<file path="src/rtl/hash_byte_feeder.sv">
// hash_byte_feeder: buffers host bytes and end-of-message markers in a FIFO
// and replays each message to full_hash. A message starts with a start pulse,
// sends each byte over the F_dr/F_rtr four-phase handshake, and ends with an
// End_of_File handshake. The feeder then waits for H_ready before it begins
// the next message.
// Optional feature: define HASH_FEEDER_LEN_COUNT_EN to add a saturating
// per-message byte counter. Its result appears on the msg_len port.
module hash_byte_feeder #(
  parameter int DEPTH = 16
`ifdef HASH_FEEDER_LEN_COUNT_EN
  ,
  parameter int LEN_W = 16
`endif
) (
  input  logic                    clk,
  input  logic                    rst_n,
  input  logic                    in_valid,
  input  logic [7:0]              in_data,
  input  logic                    in_eof,
  output logic                    in_ready,
  output logic                    start,
  output logic [7:0]              Byte,
  output logic                    F_dr,
  output logic                    End_of_File,
  input  logic                    F_rtr,
  input  logic                    H_ready,
  output logic                    msg_done,
  output logic [$clog2(DEPTH):0]  fifo_level
`ifdef HASH_FEEDER_LEN_COUNT_EN
  ,
  output logic [LEN_W-1:0]        msg_len
`endif
);

  localparam int AW = $clog2(DEPTH);
  localparam int LW = AW + 1;

  typedef enum logic [3:0] {
    S_IDLE,
    S_START,
    S_FETCH,
    S_B_REQ,
    S_B_HOLD,
    S_B_REL,
    S_E_WAIT,
    S_E_REQ,
    S_H_WAIT
  } state_t;

  state_t          state;
  state_t          state_nx;

  // Each entry is {eof, data}. The extra pointer MSB tells full from empty.
  logic [8:0]      mem [DEPTH];
  logic [LW-1:0]   wr_ptr;
  logic [LW-1:0]   rd_ptr;
  logic            full;
  logic            empty;
  logic            push;
  logic            pop;
  logic [8:0]      head;

  assign fifo_level = wr_ptr - rd_ptr;
  assign full       = (fifo_level == LW'(DEPTH));
  assign empty      = (wr_ptr == rd_ptr);
  assign in_ready   = !full;
  assign push       = in_valid && !full;
  assign head       = mem[rd_ptr[AW-1:0]];

  // FIFO storage. Data entries need no reset; only the pointers track validity.
  always_ff @(posedge clk) begin
    if (push) begin
      mem[wr_ptr[AW-1:0]] <= {in_eof, in_data};
    end
  end

  // FIFO pointers. The asynchronous reset discards any buffered partial message.
  always_ff @(posedge clk or negedge rst_n) begin
    if (!rst_n) begin
      wr_ptr <= '0;
      rd_ptr <= '0;
    end else begin
      if (push) begin
        wr_ptr <= wr_ptr + LW'(1);
      end
      if (pop) begin
        rd_ptr <= rd_ptr + LW'(1);
      end
    end
  end

  // State register
  always_ff @(posedge clk or negedge rst_n) begin
    if (!rst_n) begin
      state <= S_IDLE;
    end else begin
      state <= state_nx;
    end
  end

  // Next-state logic and FIFO pop. A byte leaves the FIFO in B_HOLD.
  // A marker leaves when its End_of_File handshake completes.
  always_comb begin
    state_nx = state;
    pop      = 1'b0;
    unique case (state)
      S_IDLE:   if (!empty) state_nx = S_START;
      S_START:  state_nx = S_FETCH;
      S_FETCH:  if (!empty) state_nx = head[8] ? S_E_WAIT : S_B_REQ;
      S_B_REQ:  if (F_rtr) state_nx = S_B_HOLD;
      S_B_HOLD: begin
        pop      = 1'b1;
        state_nx = S_B_REL;
      end
      S_B_REL:  if (!F_rtr) state_nx = S_FETCH;
      S_E_WAIT: if (F_rtr) state_nx = S_E_REQ;
      S_E_REQ: begin
        if (!F_rtr) begin
          pop      = 1'b1;
          state_nx = S_H_WAIT;
        end
      end
      S_H_WAIT: if (H_ready) state_nx = S_IDLE;
      default:  state_nx = S_IDLE;
    endcase
  end

  // Registered outputs. Strobes are decoded from the next state, so each one
  // is high exactly while the FSM occupies the matching state.
  always_ff @(posedge clk or negedge rst_n) begin
    if (!rst_n) begin
      start       <= 1'b0;
      F_dr        <= 1'b0;
      End_of_File <= 1'b0;
      msg_done    <= 1'b0;
      Byte        <= 8'h00;
    end else begin
      start       <= (state_nx == S_START);
      F_dr        <= (state_nx == S_B_REQ) || (state_nx == S_B_HOLD);
      End_of_File <= (state_nx == S_E_REQ);
      msg_done    <= (state == S_H_WAIT) && H_ready;
      if ((state == S_FETCH) && (state_nx == S_B_REQ)) begin
        Byte <= head[7:0];
      end
    end
  end

`ifdef HASH_FEEDER_LEN_COUNT_EN
  logic [LEN_W-1:0] len_cnt;

  // Per-message byte count. It saturates at all-ones and is published when
  // the End_of_File handshake completes.
  always_ff @(posedge clk or negedge rst_n) begin
    if (!rst_n) begin
      len_cnt <= '0;
      msg_len <= '0;
    end else begin
      if (state == S_START) begin
        len_cnt <= '0;
      end else if ((state == S_B_HOLD) && (len_cnt != '1)) begin
        len_cnt <= len_cnt + LEN_W'(1);
      end
      if ((state == S_E_REQ) && !F_rtr) begin
        msg_len <= len_cnt;
      end
    end
  end
`endif

endmodule

</file>
<file path="config.mk">
export PLATFORM = asap7
export DESIGN_NAME = hash_byte_feeder
export DESIGN_NICKNAME = d
export VERILOG_FILES = /design/src/rtl/hash_byte_feeder.sv
export SDC_FILE = /design/constraint.sdc
export NUM_CORES = 1
export LEC_CHECK = 0
export ABC_AREA = 1
export BUFFER_PORTS_ARGS = -buffer_cell BUFx2_ASAP7_75t_R
export CELL_PAD_IN_SITES_DETAIL_PLACEMENT = 0
export CELL_PAD_IN_SITES_GLOBAL_PLACEMENT = 1
export CORE_MARGIN = 1
export CORE_UTILIZATION = 42
export CORNER = TC
export DETAILED_ROUTE_END_ITERATION = 8
export PLACE_DENSITY = 0.82
export SYNTH_ARGS = -nofsm -noshare
export SYNTH_HDL_FRONTEND = slang
export SYNTH_SLANG_ARGS = --single-unit
</file>
<file path="constraint.sdc">
# times in ps, capacitances in fF
create_clock -name clk -period 430 [get_ports clk]
set_clock_uncertainty 10 [all_clocks]
set_input_delay 64.5 -clock clk [delete_from_list [all_inputs] [get_ports clk]]
set_output_delay 64.5 -clock clk [all_outputs]
set_load 2 [all_outputs]
</file>
# After elaboration in Yosys (flattened, before gate mapping)

Memory sizes are Yosys's and may differ from the RTL's.
Cells that the tools add are included.

Register bits: 26
Memory bits (writable): 144
Input port bits: 14
Output and inout bits: 18
Logic and storage cells: 45
Memories kept: 1

Memories:

| name | depth | bits a word | rd ports | clocked after Yosys merged registers in | wr ports | RTL line | source |
|---|---|---|---|---|---|---|---|
| mem  | 16    | 9           | 1        | 0                                       | 1        | 54       | `logic [8:0] mem [DEPTH];` |

Add/subtract/negate cells: 3
Eq/ne operators: 14
Multiplexer cells: 13
Reduce and logical (&&, ||, !) cells: 6

Operators with widths:

| kind                                                                   | count |
|---|---|
| 4-bit case mux with 9 select lines                                     | 1 |
| 4-bit 2-to-1 mux                                                       | 7 |
| 4-bit by 3-bit equality test with 1-bit output (second input constant) | 6 |
| 4-bit by 2-bit equality test with 1-bit output (second input constant) | 3 |
| 5-bit by 1-bit adder with 5-bit output (second input constant)         | 2 |
| 4-bit by 1-bit equality test with 1-bit output (second input constant) | 2 |
| 5-bit equality test                                                    | 1 |
| 5-bit equality test (second input constant)                            | 1 |
| 5-bit subtractor                                                       | 1 |
| 4-bit equality test (second input constant)                            | 1 |
| 4-bit logical NOT                                                      | 1 |
| 1-bit logical AND                                                      | 3 |
| 1-bit 2-to-1 mux                                                       | 3 |
| 3-bit 2-to-1 mux                                                       | 1 |
| 1-bit case mux with 2 select lines                                     | 1 |
| 1-bit logical NOT                                                      | 1 |
| 1-bit logical OR                                                       | 1 |

# Logic depth before layout (Yosys ltp)

Gate-level depths: netlist (run 1).

Depth after elaboration: 6
Depth in mapped cells: 14
Mapped depth without buffers: 10

# Worst setup path before layout (run 1)

No wires, ideal clock.

Kind: reg2reg
Start point: register rd_ptr[0]
End point: memory mem[15][0]
Setup time: 20.4 ps
Data arrival time: 439.3 ps
Data required time: 399.6 ps
Path slack: -39.7 ps
Cell stages (with the launch flop): 15
Buffers on the path: 5
Clock period less this slack: 469.7 ps
Path through: DFFASRHQNx1 > BUFx3 > BUFx2 > BUFx2 > NOR2x1 > FAx1 > INVx1 > NOR3x1 > OAI21x1 > AOI21x1 > BUFx4f > NOR3x2 > BUFx2 > NAND3x1 > NAND2x2

Longest elaborated chain between the ends: 6

RTL lines:

| item                                   | RTL line | source |
|---|---|---|
| start, declared                        | 56       | `logic [LW-1:0] rd_ptr;` |
| start signal, assigned                 | 87       | `rd_ptr <= rd_ptr + LW'(1);` |
| 5-bit subtractor                       | 63       | `assign fifo_level = wr_ptr - rd_ptr;` |
| 5-bit equality test                    | 64       | `assign full = (fifo_level == LW'(DEPTH));` |
| 1-bit logical NOT                      | 67       | `assign push = in_valid && !full;` |
| 1-bit logical AND                      | 67       |  |
| 1-bit 2-to-1 mux                       | 72       | `if (push) begin` |
| 1-bit 2-to-1 mux (not written as such) | 73       | `mem[wr_ptr[AW-1:0]] <= {in_eof, in_data};` |
| end, declared                          | 54       |  |

No other way between the ends.

# Worst setup path after layout (run 1)

Start point: register wr_ptr[0]
End point: memory mem[4][1]

Longest elaborated chain between the ends: 6

RTL lines:

| item                                   | RTL line | source |
|---|---|---|
| start, declared                        | 55       | `logic [LW-1:0] wr_ptr;` |
| start signal, assigned                 | 84       | `wr_ptr <= wr_ptr + LW'(1);` |
| 5-bit subtractor                       | 63       |  |
| 5-bit equality test                    | 64       |  |
| 1-bit logical NOT                      | 67       |  |
| 1-bit logical AND                      | 67       |  |
| 1-bit 2-to-1 mux                       | 72       |  |
| 1-bit 2-to-1 mux (not written as such) | 73       |  |

Parallel ways exist; a longest one is shown, timed or not.

==> results of run 1 <==
==> Yosys cell counts (all sizes together), types with 2 or more instances <==
cell type,n
INV,184
AND2,8
AO221,9
OAI21,151
AO22,7
OR3,4
XNOR2,4
XOR2,13
NOR2,38
AOI21,17
AOI22,9
AND3,4
NAND3,143
BUF,97
OAI22,3
OA21,41
NAND2,181
DFFASRHQN,26
AOI221,16
DFFHQN,144
AO21,54
FA,2
NOR3,5
==> state kept, by name, summed over array words and instances (netlist names) <==
name,flops
End_of_File,1
rd_ptr,5
Byte,8
mem,144
msg_done,1
start,1
F_dr,1
wr_ptr,5
state,4
==> how the worst max path moves through the flow <==
stage          startpoint    endpoint  slack, ps
2_1_floorplan   rd_ptr[0]   mem[3][0]          1
5_1_grt         wr_ptr[0]   mem[0][3]          6
3_5_place_dp    wr_ptr[0]  mem[15][2]         -6
3_3_place_gp    wr_ptr[0]  mem[15][2]          2
4_1_cts         wr_ptr[0]   mem[1][7]        0.1
6_report        wr_ptr[0]   mem[4][1]         19
==> area by class of cell <==
| type | instances | share of cell area |
|---|---|---|
| Inverter | 184 | 0.0496 |
| Clock inverter | 7 | 0.00389 |
| Multi-Input combinational cell | 713 | 0.518 |
| Tie cell | 26 | 0.00690 |
| Timing Repair Buffer | 94 | 0.0535 |
| Sequential cell | 170 | 0.315 |
| Tap cell | 140 | 0.0248 |
| Clock buffer | 23 | 0.0289 |
==> routing by layer <==
layer  vias up  wire [um]
M4          31        313
M6           0          0
M2        5582       1310
M3         521       1540
M1        3806          -
M5           0         40
M7           -          0
==> worst reg2reg max path, stage by stage (launching register included) <==
cell and delay (ps):
DFFASRHQNx1 65, INVx2 24, NOR2x2 16, FAx1 32, BUFx3 30, AOI21x1 15
NOR2x1 15, OAI21x1 16, BUFx3 32, NAND3x2 84, OAI21x1 35, NAND2x1 19
==> power breakdown <==
part	leakage, nW	switching (mW)	internal (mW)
clock	7.88	0.188	0.238
combinational	73.7	1.19	0.653
sequential	37.5	0.0967	0.857
==> kinds of logic (layout without fill, tap and decap cells) <==
family,Yosys count,after routing,share of synthesized area
AND/OR/NAND/NOR,385,385,0.300
XOR/XNOR,17,17,0.0177
other,1,26,0.000285
adder cells (fa/ha/maj),2,2,0.00266
buffers and inverters,281,308,0.108
flip-flops,170,170,0.337
AO/OA/AOI/OAI,309,309,0.235
==> repair_timing <==
action | in CTS | in global routing
setup endpoints to repair | 78 | 105
endpoints found under the hold margin | 28 | 0
pin swaps | 2 | 3
setup buffers | 4 | 7
resized for setup | 0 | 1
hold buffers | 4 | 0
==> per-stage QoR <==
stage / util / hold WS (ps) / setup TNS, ps / std cells / setup WS, ps
floorplan: - / 33.3 / 0 / 1190 / 0.963
global placement: 0.439 / 50.9 / 0 / 1312 / 1.65
detailed placement: 0.439 / 51.3 / -107 / 1312 / -5.84
CTS: 0.455 / 3.43 / 0 / 1350 / 0.130
global route: 0.457 / 0.428 / 0 / 1357 / 5.85
finish: 0.457 / 3.50 / 0 / 1357 / 19.1
==> qor.csv, run 1 <==
stage;metric;value;unit
grt;busiest_layer;M2;
synthesis;async_reset_ff_frac;0.153;
synthesis;synth_top_area_share;0.273;
floorplan;rows;70;
critical_path;end_kind;flop;
grt;grt_pass1_vias;8991;
clock_tree;cts.sinks;170;
worst_hold_path;hold_depth;3;
critical_path;critical_path_required;490;ps
job;maxCapViolations;0;
routing;wirelength;3210;um
critical_path;ff2ff_path_depth;11;
worst_hold_path;hold_end;msg_done;
synthesis;synth.avg_cell_area;0.132;um2
grt;grt.m3_usage;0.168;
routing;wire_per_inst;2.37;um
clock_tree;clkLatencyLatePin;90;ps
floorplan;die_h;21.1;um
layout;fill_cells;1783;
clock_tree;clock_path_buffers;2;
sta;finalCritPeriodShare;0.956;
synthesis;syn_area;154;um2
grt;grt_max_degree;43;
synthesis;ys_warn_count;1;
sta;max_slew_margin;0.384;
place;dp.final_hpwl;2030;um
power_and_ir_drop;power;3.22;mW
routing;avgViaCountPerCell;7.32;
critical_path;path_class;reg -> reg;
layout;layout_commonest_cell;INVx1;
clock_tree;h-tree-depth;4;
synthesis;seq_area_frac_synth;0.337;
synthesis;synth_area_leaders;DFFHQNx1 27%, NAND3x1 15%, OAI21x1 11%, NAND2x1 9.8%, DFFASRHQNx1 6.4%;
floorplan;die-area;446;um2
sta;rsz0062_at_grt;no;
critical_path;worstSetupStartpointType;flop;
sta;setup_viol;0;
critical_path;slowest_stage;NAND3x2;
layout;final_cell_mix;176 x INVx1, 173 x NAND2x1, 151 x OAI21x1;
grt;globalRouteOverflowTotal;0;
synthesis;synth_top_area_cell;DFFHQNx1;
place;portBuffers;31;
floorplan;boundaryPins;32;
sta;tightest_slew;197;ps
routing;ant_nets;0;
layout;diodes;0;
layout;regArea;51.8;um2
status;outcome;completed;
critical_path;regToRegStartpoint;wr_ptr[0];
sta;hold_viol;0;
critical_path;critical-path-top-delay-family;simple AND/OR/NAND/NOR gates;
floorplan;die_x;21.1;um
grt;grtUsagem2;0.220;
routing;dr.pass1.iters;4;
clock_tree;cts_tree;done;
power_and_ir_drop;power_density;19500;nW/um2
clock_tree;cts_buffers;17;
layout;area_growth;7.21;%
synthesis;synth_ff_type;DFFHQNx1;
clock_tree;cts.clk_slew.worst_paths;17;ps
floorplan;start_util;0.427;
worst_hold_path;hp-class;in -> reg;
synthesis;syn_inst;1165;
layout;multi_input_area;85.3;um2
power_and_ir_drop;leakage;119;nW
layout;drive_above_1_share;0.178;
critical_path;r2r_end;mem[4][1];
routing;via_count;9940;
critical_path;worst-path-stages;11;
sta;max_freq;2.43;GHz
critical_path;cp.arrival;471;ps
floorplan;coreArea;360;um2
critical_path;crit_buf_inv;3;
sta;slew_viol_final;0;
grt;grtUsageTotal;0.0875;
critical_path;cp_cell_sequence;INVx2 -> NOR2x2 -> FAx1 -> BUFx3 -> AOI21x1 -> NOR2x1 -> OAI21x1 -> BUFx3 -> NAND3x2 -> OAI21x1 -> NAND2x1;
routing;drt_iter0_markers;116;
synthesis;ys_seq_elements;170;
power_and_ir_drop;irDropWorstVdd;0.00727;V
grt;grt_pass1_wl;4920;um
layout;postLayoutCellArea;165;um2
place;detailed_place.area;158;um2
clock_tree;cts_root_buffer;BUFx4;
place;gp_congestion;0.566;
grt;grt_util_m4;0.0223;
worst_hold_path;hp-start;H_ready;
synthesis;synth.distinct_cells;38;
critical_path;cpPeakStageDelay;83;ps
sta;period_minus_slack;411;ps
routing;drc;0;
critical_path;cp_max_fo;27;
layout;layout.nets;1222;
critical_path;r2r_setup_slack;19;ps
Note: power is estimated with default switching activity, not from simulation.
==> run 2: changes to the inputs <==
--- a/config.mk
+++ b/config.mk
@@ -13,7 +13,7 @@
 export CORE_UTILIZATION = 42
 export CORNER = TC
 export DETAILED_ROUTE_END_ITERATION = 8
-export PLACE_DENSITY = 0.82
+export PLACE_DENSITY = 0.79
 export SYNTH_ARGS = -nofsm -noshare
 export SYNTH_HDL_FRONTEND = slang
 export SYNTH_SLANG_ARGS = --single-unit
==> constraint.sdc (replaced) <==
# times in ps, capacitances in fF
create_clock -name clk -period 440 [get_ports clk]
set_clock_uncertainty 10 [all_clocks]
set_input_delay 66 -clock clk [delete_from_list [all_inputs] [get_ports clk]]
set_output_delay 66 -clock clk [all_outputs]
set_load 2 [all_outputs]
==> qor.csv, run 2 (synthesis gave the netlist of run 1 again) <==
stage;metric;value;unit;change
critical_path;cp_max_fo;6;;-78%
routing;drt_iter0_markers;184;;+59%
critical_path;worstSetupStartpointType;flop;;
layout;layout_commonest_cell;INVx1;;
floorplan;die-area;446;um2;unchanged
sta;max_freq;2.36;GHz;
layout;area_growth;6.74;%;
grt;grt_pass1_wl;5010;um;+1.7%
worst_hold_path;hp-class;in -> reg;;
layout;largest_register_ffs;144;;unchanged
sta;hold_viol;0;;unchanged
job;maxCapViolations;0;;unchanged
sta;period_minus_slack;423;ps;
clock_tree;cts.sinks;170;;unchanged
routing;wire_per_inst;2.39;um;+0.84%
critical_path;path_class;reg -> out;;
critical_path;cpPeakStageDelay;86;ps;+3 ps
clock_tree;cts_buffers;17;;unchanged
power_and_ir_drop;power;3.16;mW;-1.7%
sta;fin_ws;17.1;ps;-2.01 ps
floorplan;coreArea;360;um2;unchanged
grt;grt_max_degree;43;;unchanged
power_and_ir_drop;power_density;19300;nW/um2;-1.3%
clock_tree;clock_path_buffers;2;;unchanged
routing;wirelength;3210;um;-0.12%
floorplan;rows;70;;unchanged
critical_path;cp_cell_sequence;INVx2 -> NAND2x1 -> OAI21x1 -> AOI21x1 -> NOR2x1 -> OAI21x1 -> BUFx3 -> BUFx2;;
sta;setup_tns;0;ps;unchanged
routing;drc;0;;unchanged
critical_path;cp_common_cell;OAI21x1;;
clock_tree;cts_root_buffer;BUFx4;;
clock_tree;cts_tree;done;;
place;dp_slack;10.8;ps;+16.7 ps
place;portBuffers;31;;unchanged
floorplan;start_util;0.427;;unchanged
power_and_ir_drop;leakage;117;nW;-1.8%
sta;rsz0062_at_grt;no;;
sta;finalCritPeriodShare;0.961;;
routing;avgViaCountPerCell;7.39;;+0.90%
grt;grtUsageTotal;0.0883;;+0.000830
clock_tree;clkLatencyLatePin;87;ps;-2 ps
floorplan;die_h;21.1;um;unchanged
place;placedCellCount;1306;;-0.46%
layout;stdcell_count;1344;;-0.96%
critical_path;slowest_stage;DFFASRHQNx1;;
place;dp.final_hpwl;2030;um;-0.12%
routing;dr.pass1.iters;4;;unchanged
sta;setup_viol;0;;unchanged
layout;final_cell_mix;177 x INVx1, 173 x NAND2x1, 151 x OAI21x1;;
floorplan;boundaryPins;32;;unchanged
clock_tree;cts.clk_slew.worst_paths;17;ps;about the same
place;gp_congestion;0.565;;-0.14%
layout;drive_above_1_share;0.168;;-0.0105
routing;via_count;9933;;-0.070%
sta;max_slew_margin;0.356;;-0.0277
floorplan;die_x;21.1;um;unchanged
status;outcome;completed;;
critical_path;end_kind;output pin;;
routing;ant_nets;0;;unchanged
critical_path;cp.arrival;347;ps;-124 ps
grt;globalRouteOverflowTotal;0;;unchanged
sta;tightest_slew;206;ps;+8.88 ps
layout;layout.nets;1207;;-1.2%
power_and_ir_drop;irDropWorstVdd;0.00888;V;+22%
grt;grt_pass1_vias;9011;;+0.22%
sta;slew_viol_final;0;;unchanged
critical_path;critical-path-top-delay-family;flip-flops;;
critical_path;critical_path_required;364;ps;-126 ps
critical_path;crit_buf_inv;3;;unchanged
layout;diodes;0;;unchanged
clock_tree;h-tree-depth;4;;unchanged
==> run 2: path summary, 6_finish.rpt <==
kind / from / to / slack, ps / depth (start not counted)
max in group asynchronous: rst_n / Byte[6] / 334 / 4
min in group asynchronous: rst_n / Byte[3] / 15 / 3
worst min-delay path: H_ready / msg_done / 8 / 3
worst max register to register: wr_ptr[2] / mem[12][1] / 37 / 10
worst min register to register: mem[10][4] / mem[10][4] / 51 / 3
worst max-delay path: wr_ptr[2] / in_ready / 17 / 8
==> run 2: metrics by stage <==
step                hold slack, ps   util  cell area, um2
floorplan                     34.8      -             155
global route                  4.72  0.455             164
CTS                           4.60  0.455             164
detailed placement            51.6  0.436             157
global placement              50.8  0.436             157
finish                        8.27  0.455             164
==> run 2: timing repair <==
item	in CTS	in global routing
resized for setup	0	0
hold endpoints to repair	28	0
endpoints found under the setup margin	1	0
setup buffers	2	0
hold buffers	4	0
==> run 2: worst reg2reg max path: cells and delay by family (launching register included) <==
kind            cells  stage delay [ps]
compound gates      4              115
flops               1               86
buf+inv             2               71
simple gates        4              107
==> run 2: metal layers <==
layer,GRT usage,share of wire,routed length [um]
M6,0,0,0
M7,0,0,0
M5,0.0141,0.010,33
M2,0.223,0.42,1350
M4,0.0186,0.081,261
M3,0.174,0.49,1560
==> run 2: cell type report <==
| cell class | instances | area [um2] |
|---|---|---|
| Clock buffer | 24 | 5.42 |
| Clock inverter | 8 | 0.977 |
| Fill cell | 1766 | 196 |
| Inverter | 184 | 8.15 |
| Multi-Input combinational cell | 713 | 85.2 |
| Sequential cell | 170 | 51.8 |
| Tap cell | 140 | 4.08 |
| Tie cell | 26 | 1.14 |
| Timing Repair Buffer | 79 | 7.16 |
==> run 2: power breakdown <==
| group | switching (mW) | total [mW] | internal, mW |
|---|---|---|---|
| Combinational | 1.15 | 1.77 | 0.619 |
| Clock | 0.192 | 0.462 | 0.270 |
| Sequential | 0.0972 | 0.934 | 0.837 |
| Total | 1.44 | 3.16 | 1.73 |
==> run 3: changes to the inputs <==
--- a/config.mk
+++ b/config.mk
@@ -10,10 +10,11 @@
 export CELL_PAD_IN_SITES_DETAIL_PLACEMENT = 0
 export CELL_PAD_IN_SITES_GLOBAL_PLACEMENT = 1
 export CORE_MARGIN = 1
-export CORE_UTILIZATION = 42
+export CORE_UTILIZATION = 50
 export CORNER = TC
 export DETAILED_ROUTE_END_ITERATION = 8
-export PLACE_DENSITY = 0.79
+export HOLD_SLACK_MARGIN = 6.0
+export PLACE_DENSITY = 0.9
 export SYNTH_ARGS = -nofsm -noshare
 export SYNTH_HDL_FRONTEND = slang
 export SYNTH_SLANG_ARGS = --single-unit
==> qor.csv, run 3 (synthesis gave the netlist of run 1 again) <==
stage;metric;value;unit;change
status;outcome;completed;;
layout;layout.nets;1207;;unchanged
critical_path;regToRegStartpoint;wr_ptr[0];;
layout;largest_register_ffs;144;;unchanged
routing;dr.pass1.iters;4;;unchanged
critical_path;crit_start;wr_ptr[0];;
grt;grtUsagem2;0.238;;+0.0147
floorplan;coreArea;302;um2;-16%
critical_path;crit_end;fifo_level[3];;
floorplan;die_x;19.5;um;-7.6%
grt;grt_pass1_wl;4860;um;-2.9%
routing;drc;0;;unchanged
grt;busiest_layer;M2;;
sta;slew_viol_final;0;;unchanged
routing;drt_iter0_markers;190;;+3.3%
grt;grtUsageTotal;0.101;;+0.0124
clock_tree;clock_path_buffers;2;;unchanged
place;portBuffers;31;;unchanged
critical_path;critical_path_required;364;ps;about the same
sta;period_minus_slack;421;ps;-2.30 ps
layout;fill_cells;1529;;-13%
clock_tree;cts.sinks;170;;unchanged
grt;grt_max_degree;37;;-14%
clock_tree;cts.clk_slew.worst_paths;20;ps;+3 ps
grt;grt_pass1_vias;9225;;+2.4%
routing;wire_per_inst;2.34;um;-2.1%
routing;wirelength;3110;um;-3.0%
power_and_ir_drop;p_int;1.75;mW;+1.3%
routing;via_count;9991;;+0.58%
place;gp_congestion;0.558;;-1.2%
power_and_ir_drop;leakage;118;nW;+0.75%
layout;layout_commonest_cell;INVx1;;
layout;diodes;0;;unchanged
floorplan;die-area;381;um2;-15%
critical_path;slowest_stage;DFFASRHQNx1;;
clock_tree;cts_tree;done;;
worst_hold_path;hp-class;in -> async;;
place;dp.final_hpwl;1950;um;-3.9%
grt;grt.m3_usage;0.206;;+0.0321
power_and_ir_drop;power_frac_clock;0.151;;+0.005
power_and_ir_drop;p_switching;1.44;mW;-0.20%
clock_tree;h-tree-depth;4;;unchanged
critical_path;end_kind;output pin;;
routing;avgViaCountPerCell;7.50;;+1.5%
critical_path;cp_cell_sequence;INVx1 -> NOR2x1 -> FAx1 -> BUFx3 -> FAx1 -> XOR2x2 -> BUFx2;;
clock_tree;cts_resized;0;;unchanged
sta;rsz0062_at_grt;no;;
clock_tree;cts_buffers;17;;unchanged
critical_path;cpPeakStageDelay;62;ps;-24 ps
critical_path;cp_max_fo;4;;-2
sta;tightest_slew;196;ps;-10.5 ps
sta;finalCritPeriodShare;0.956;;-0.00523
sta;setup_tns;0;ps;unchanged
power_and_ir_drop;seqPwrFrac;0.293;;-0.002
floorplan;rows;64;;-8.6%
grt;grt_util_m4;0.0280;;+0.00940
critical_path;worstSetupStartpointType;flop;;
layout;final_cell_mix;177 x INVx1, 173 x NAND2x1, 151 x OAI21x1;;
sta;max_slew_margin;0.389;;+0.0330
floorplan;boundaryPins;32;;unchanged
sta;setup_viol;0;;unchanged
clock_tree;cts_root_buffer;BUFx4;;
layout;area_growth;6.77;%;about the same
clock_tree;clkLatencyLatePin;88;ps;about the same
grt;globalRouteOverflowTotal;0;;unchanged
critical_path;cp.arrival;345;ps;-2 ps
routing;ant_nets;0;;unchanged
power_and_ir_drop;power_density;19400;nW/um2;+0.60%
critical_path;ff2ff_path_depth;13;;+3
sta;whs;12.9;ps;+4.67 ps
floorplan;start_util;0.508;;+0.0817
sta;max_freq;2.38;GHz;+0.55%
power_and_ir_drop;power_frac_comb;0.556;;-0.003
critical_path;r2r_setup_slack;38;ps;about the same
sta;hold_viol;0;;unchanged
floorplan;die_h;19.5;um;-7.6%
power_and_ir_drop;irDropWorstVdd;0.00814;V;-8.3%
critical_path;path_class;reg -> out;;
job;maxCapViolations;0;;unchanged
power_and_ir_drop;power;3.18;mW;+0.64%
critical_path;r2r_end;mem[5][3];;
power_and_ir_drop;sw_frac_of_total;0.451;;-0.00378
layout;drive_above_1_share;0.168;;unchanged
critical_path;cp_common_cell;FAx1;;
==> run 3: final cells by class <==
type	instances	area (um2)	share of cell area
clock inverter	7	0.889	0.00542
clock buffer	25	5.86	0.0357
tap	128	3.73	0.0227
sequential	170	51.8	0.316
multi-input combinational	713	85.2	0.520
timing repair buffer	79	7.22	0.0440
tie	26	1.14	0.00693
inverter	184	8.15	0.0497
==> run 3: worst min path at each step <==
| stage | startpoint | end | slack, ps | cells after the start |
|---|---|---|---|---|
| 2_1_floorplan | rst_n | Byte[0] | 35 | 0 |
| 3_3_place_gp | mem[14][6] | mem[14][6] | 51 | 3 |
| 3_5_place_dp | mem[10][2] | mem[10][2] | 51 | 3 |
| 4_1_cts | H_ready | state[3] | 13 | 4 |
| 5_1_grt | H_ready | state[3] | 11 | 4 |
| 6_report | rst_n | Byte[5] | 13 | 3 |
==> run 3: per-layer routing <==
metal	wire length [um]	share of wire	up-vias
M5	48	0.015	0
M6	0	0	0
M7	0	0	-
M2	1150	0.37	5594
M4	373	0.12	38
M3	1540	0.50	581
M1	-	-	3778
==> run 3: timing repair <==
item / CTS / global route
pin swaps: 1 / 1
setup buffers: 1 / 2
endpoints found under the setup margin: 1 / 59
hold endpoints to repair: 28 / 0
hold buffers: 4 / 0
==> run 3: critical path, delay by kind of cell (launching register included) <==
family	cells	cell delay (ps)
XOR/XNOR	1	41
adder cells (fa/ha/maj)	2	53
buffers and inverters	3	80
flip-flops	1	62
AND/OR/NAND/NOR	1	24
==> run 3: through the flow <==
step	setup WS (ps)	util	instances	instance area (um2)
5_1_grt	2.06	0.543	1332	164
2_1_floorplan	2.59	-	1190	155
4_1_cts	5.93	0.542	1330	164
3_3_place_gp	13.0	0.518	1293	157
6_report	19.4	0.543	1332	164
3_5_place_dp	6.18	0.518	1293	157
==> run 3: power by group through the flow <==
stage          clock network, mW  logic (mW)  registers (mW)
3_3_place_gp                   0        1.75           0.950
3_5_place_dp                   0        1.76           0.953
2_1_floorplan                  0        1.56           0.935
4_1_cts                    0.482        1.77           0.936
6_report                   0.480        1.77           0.935
5_1_grt                    0.494        1.85           0.946
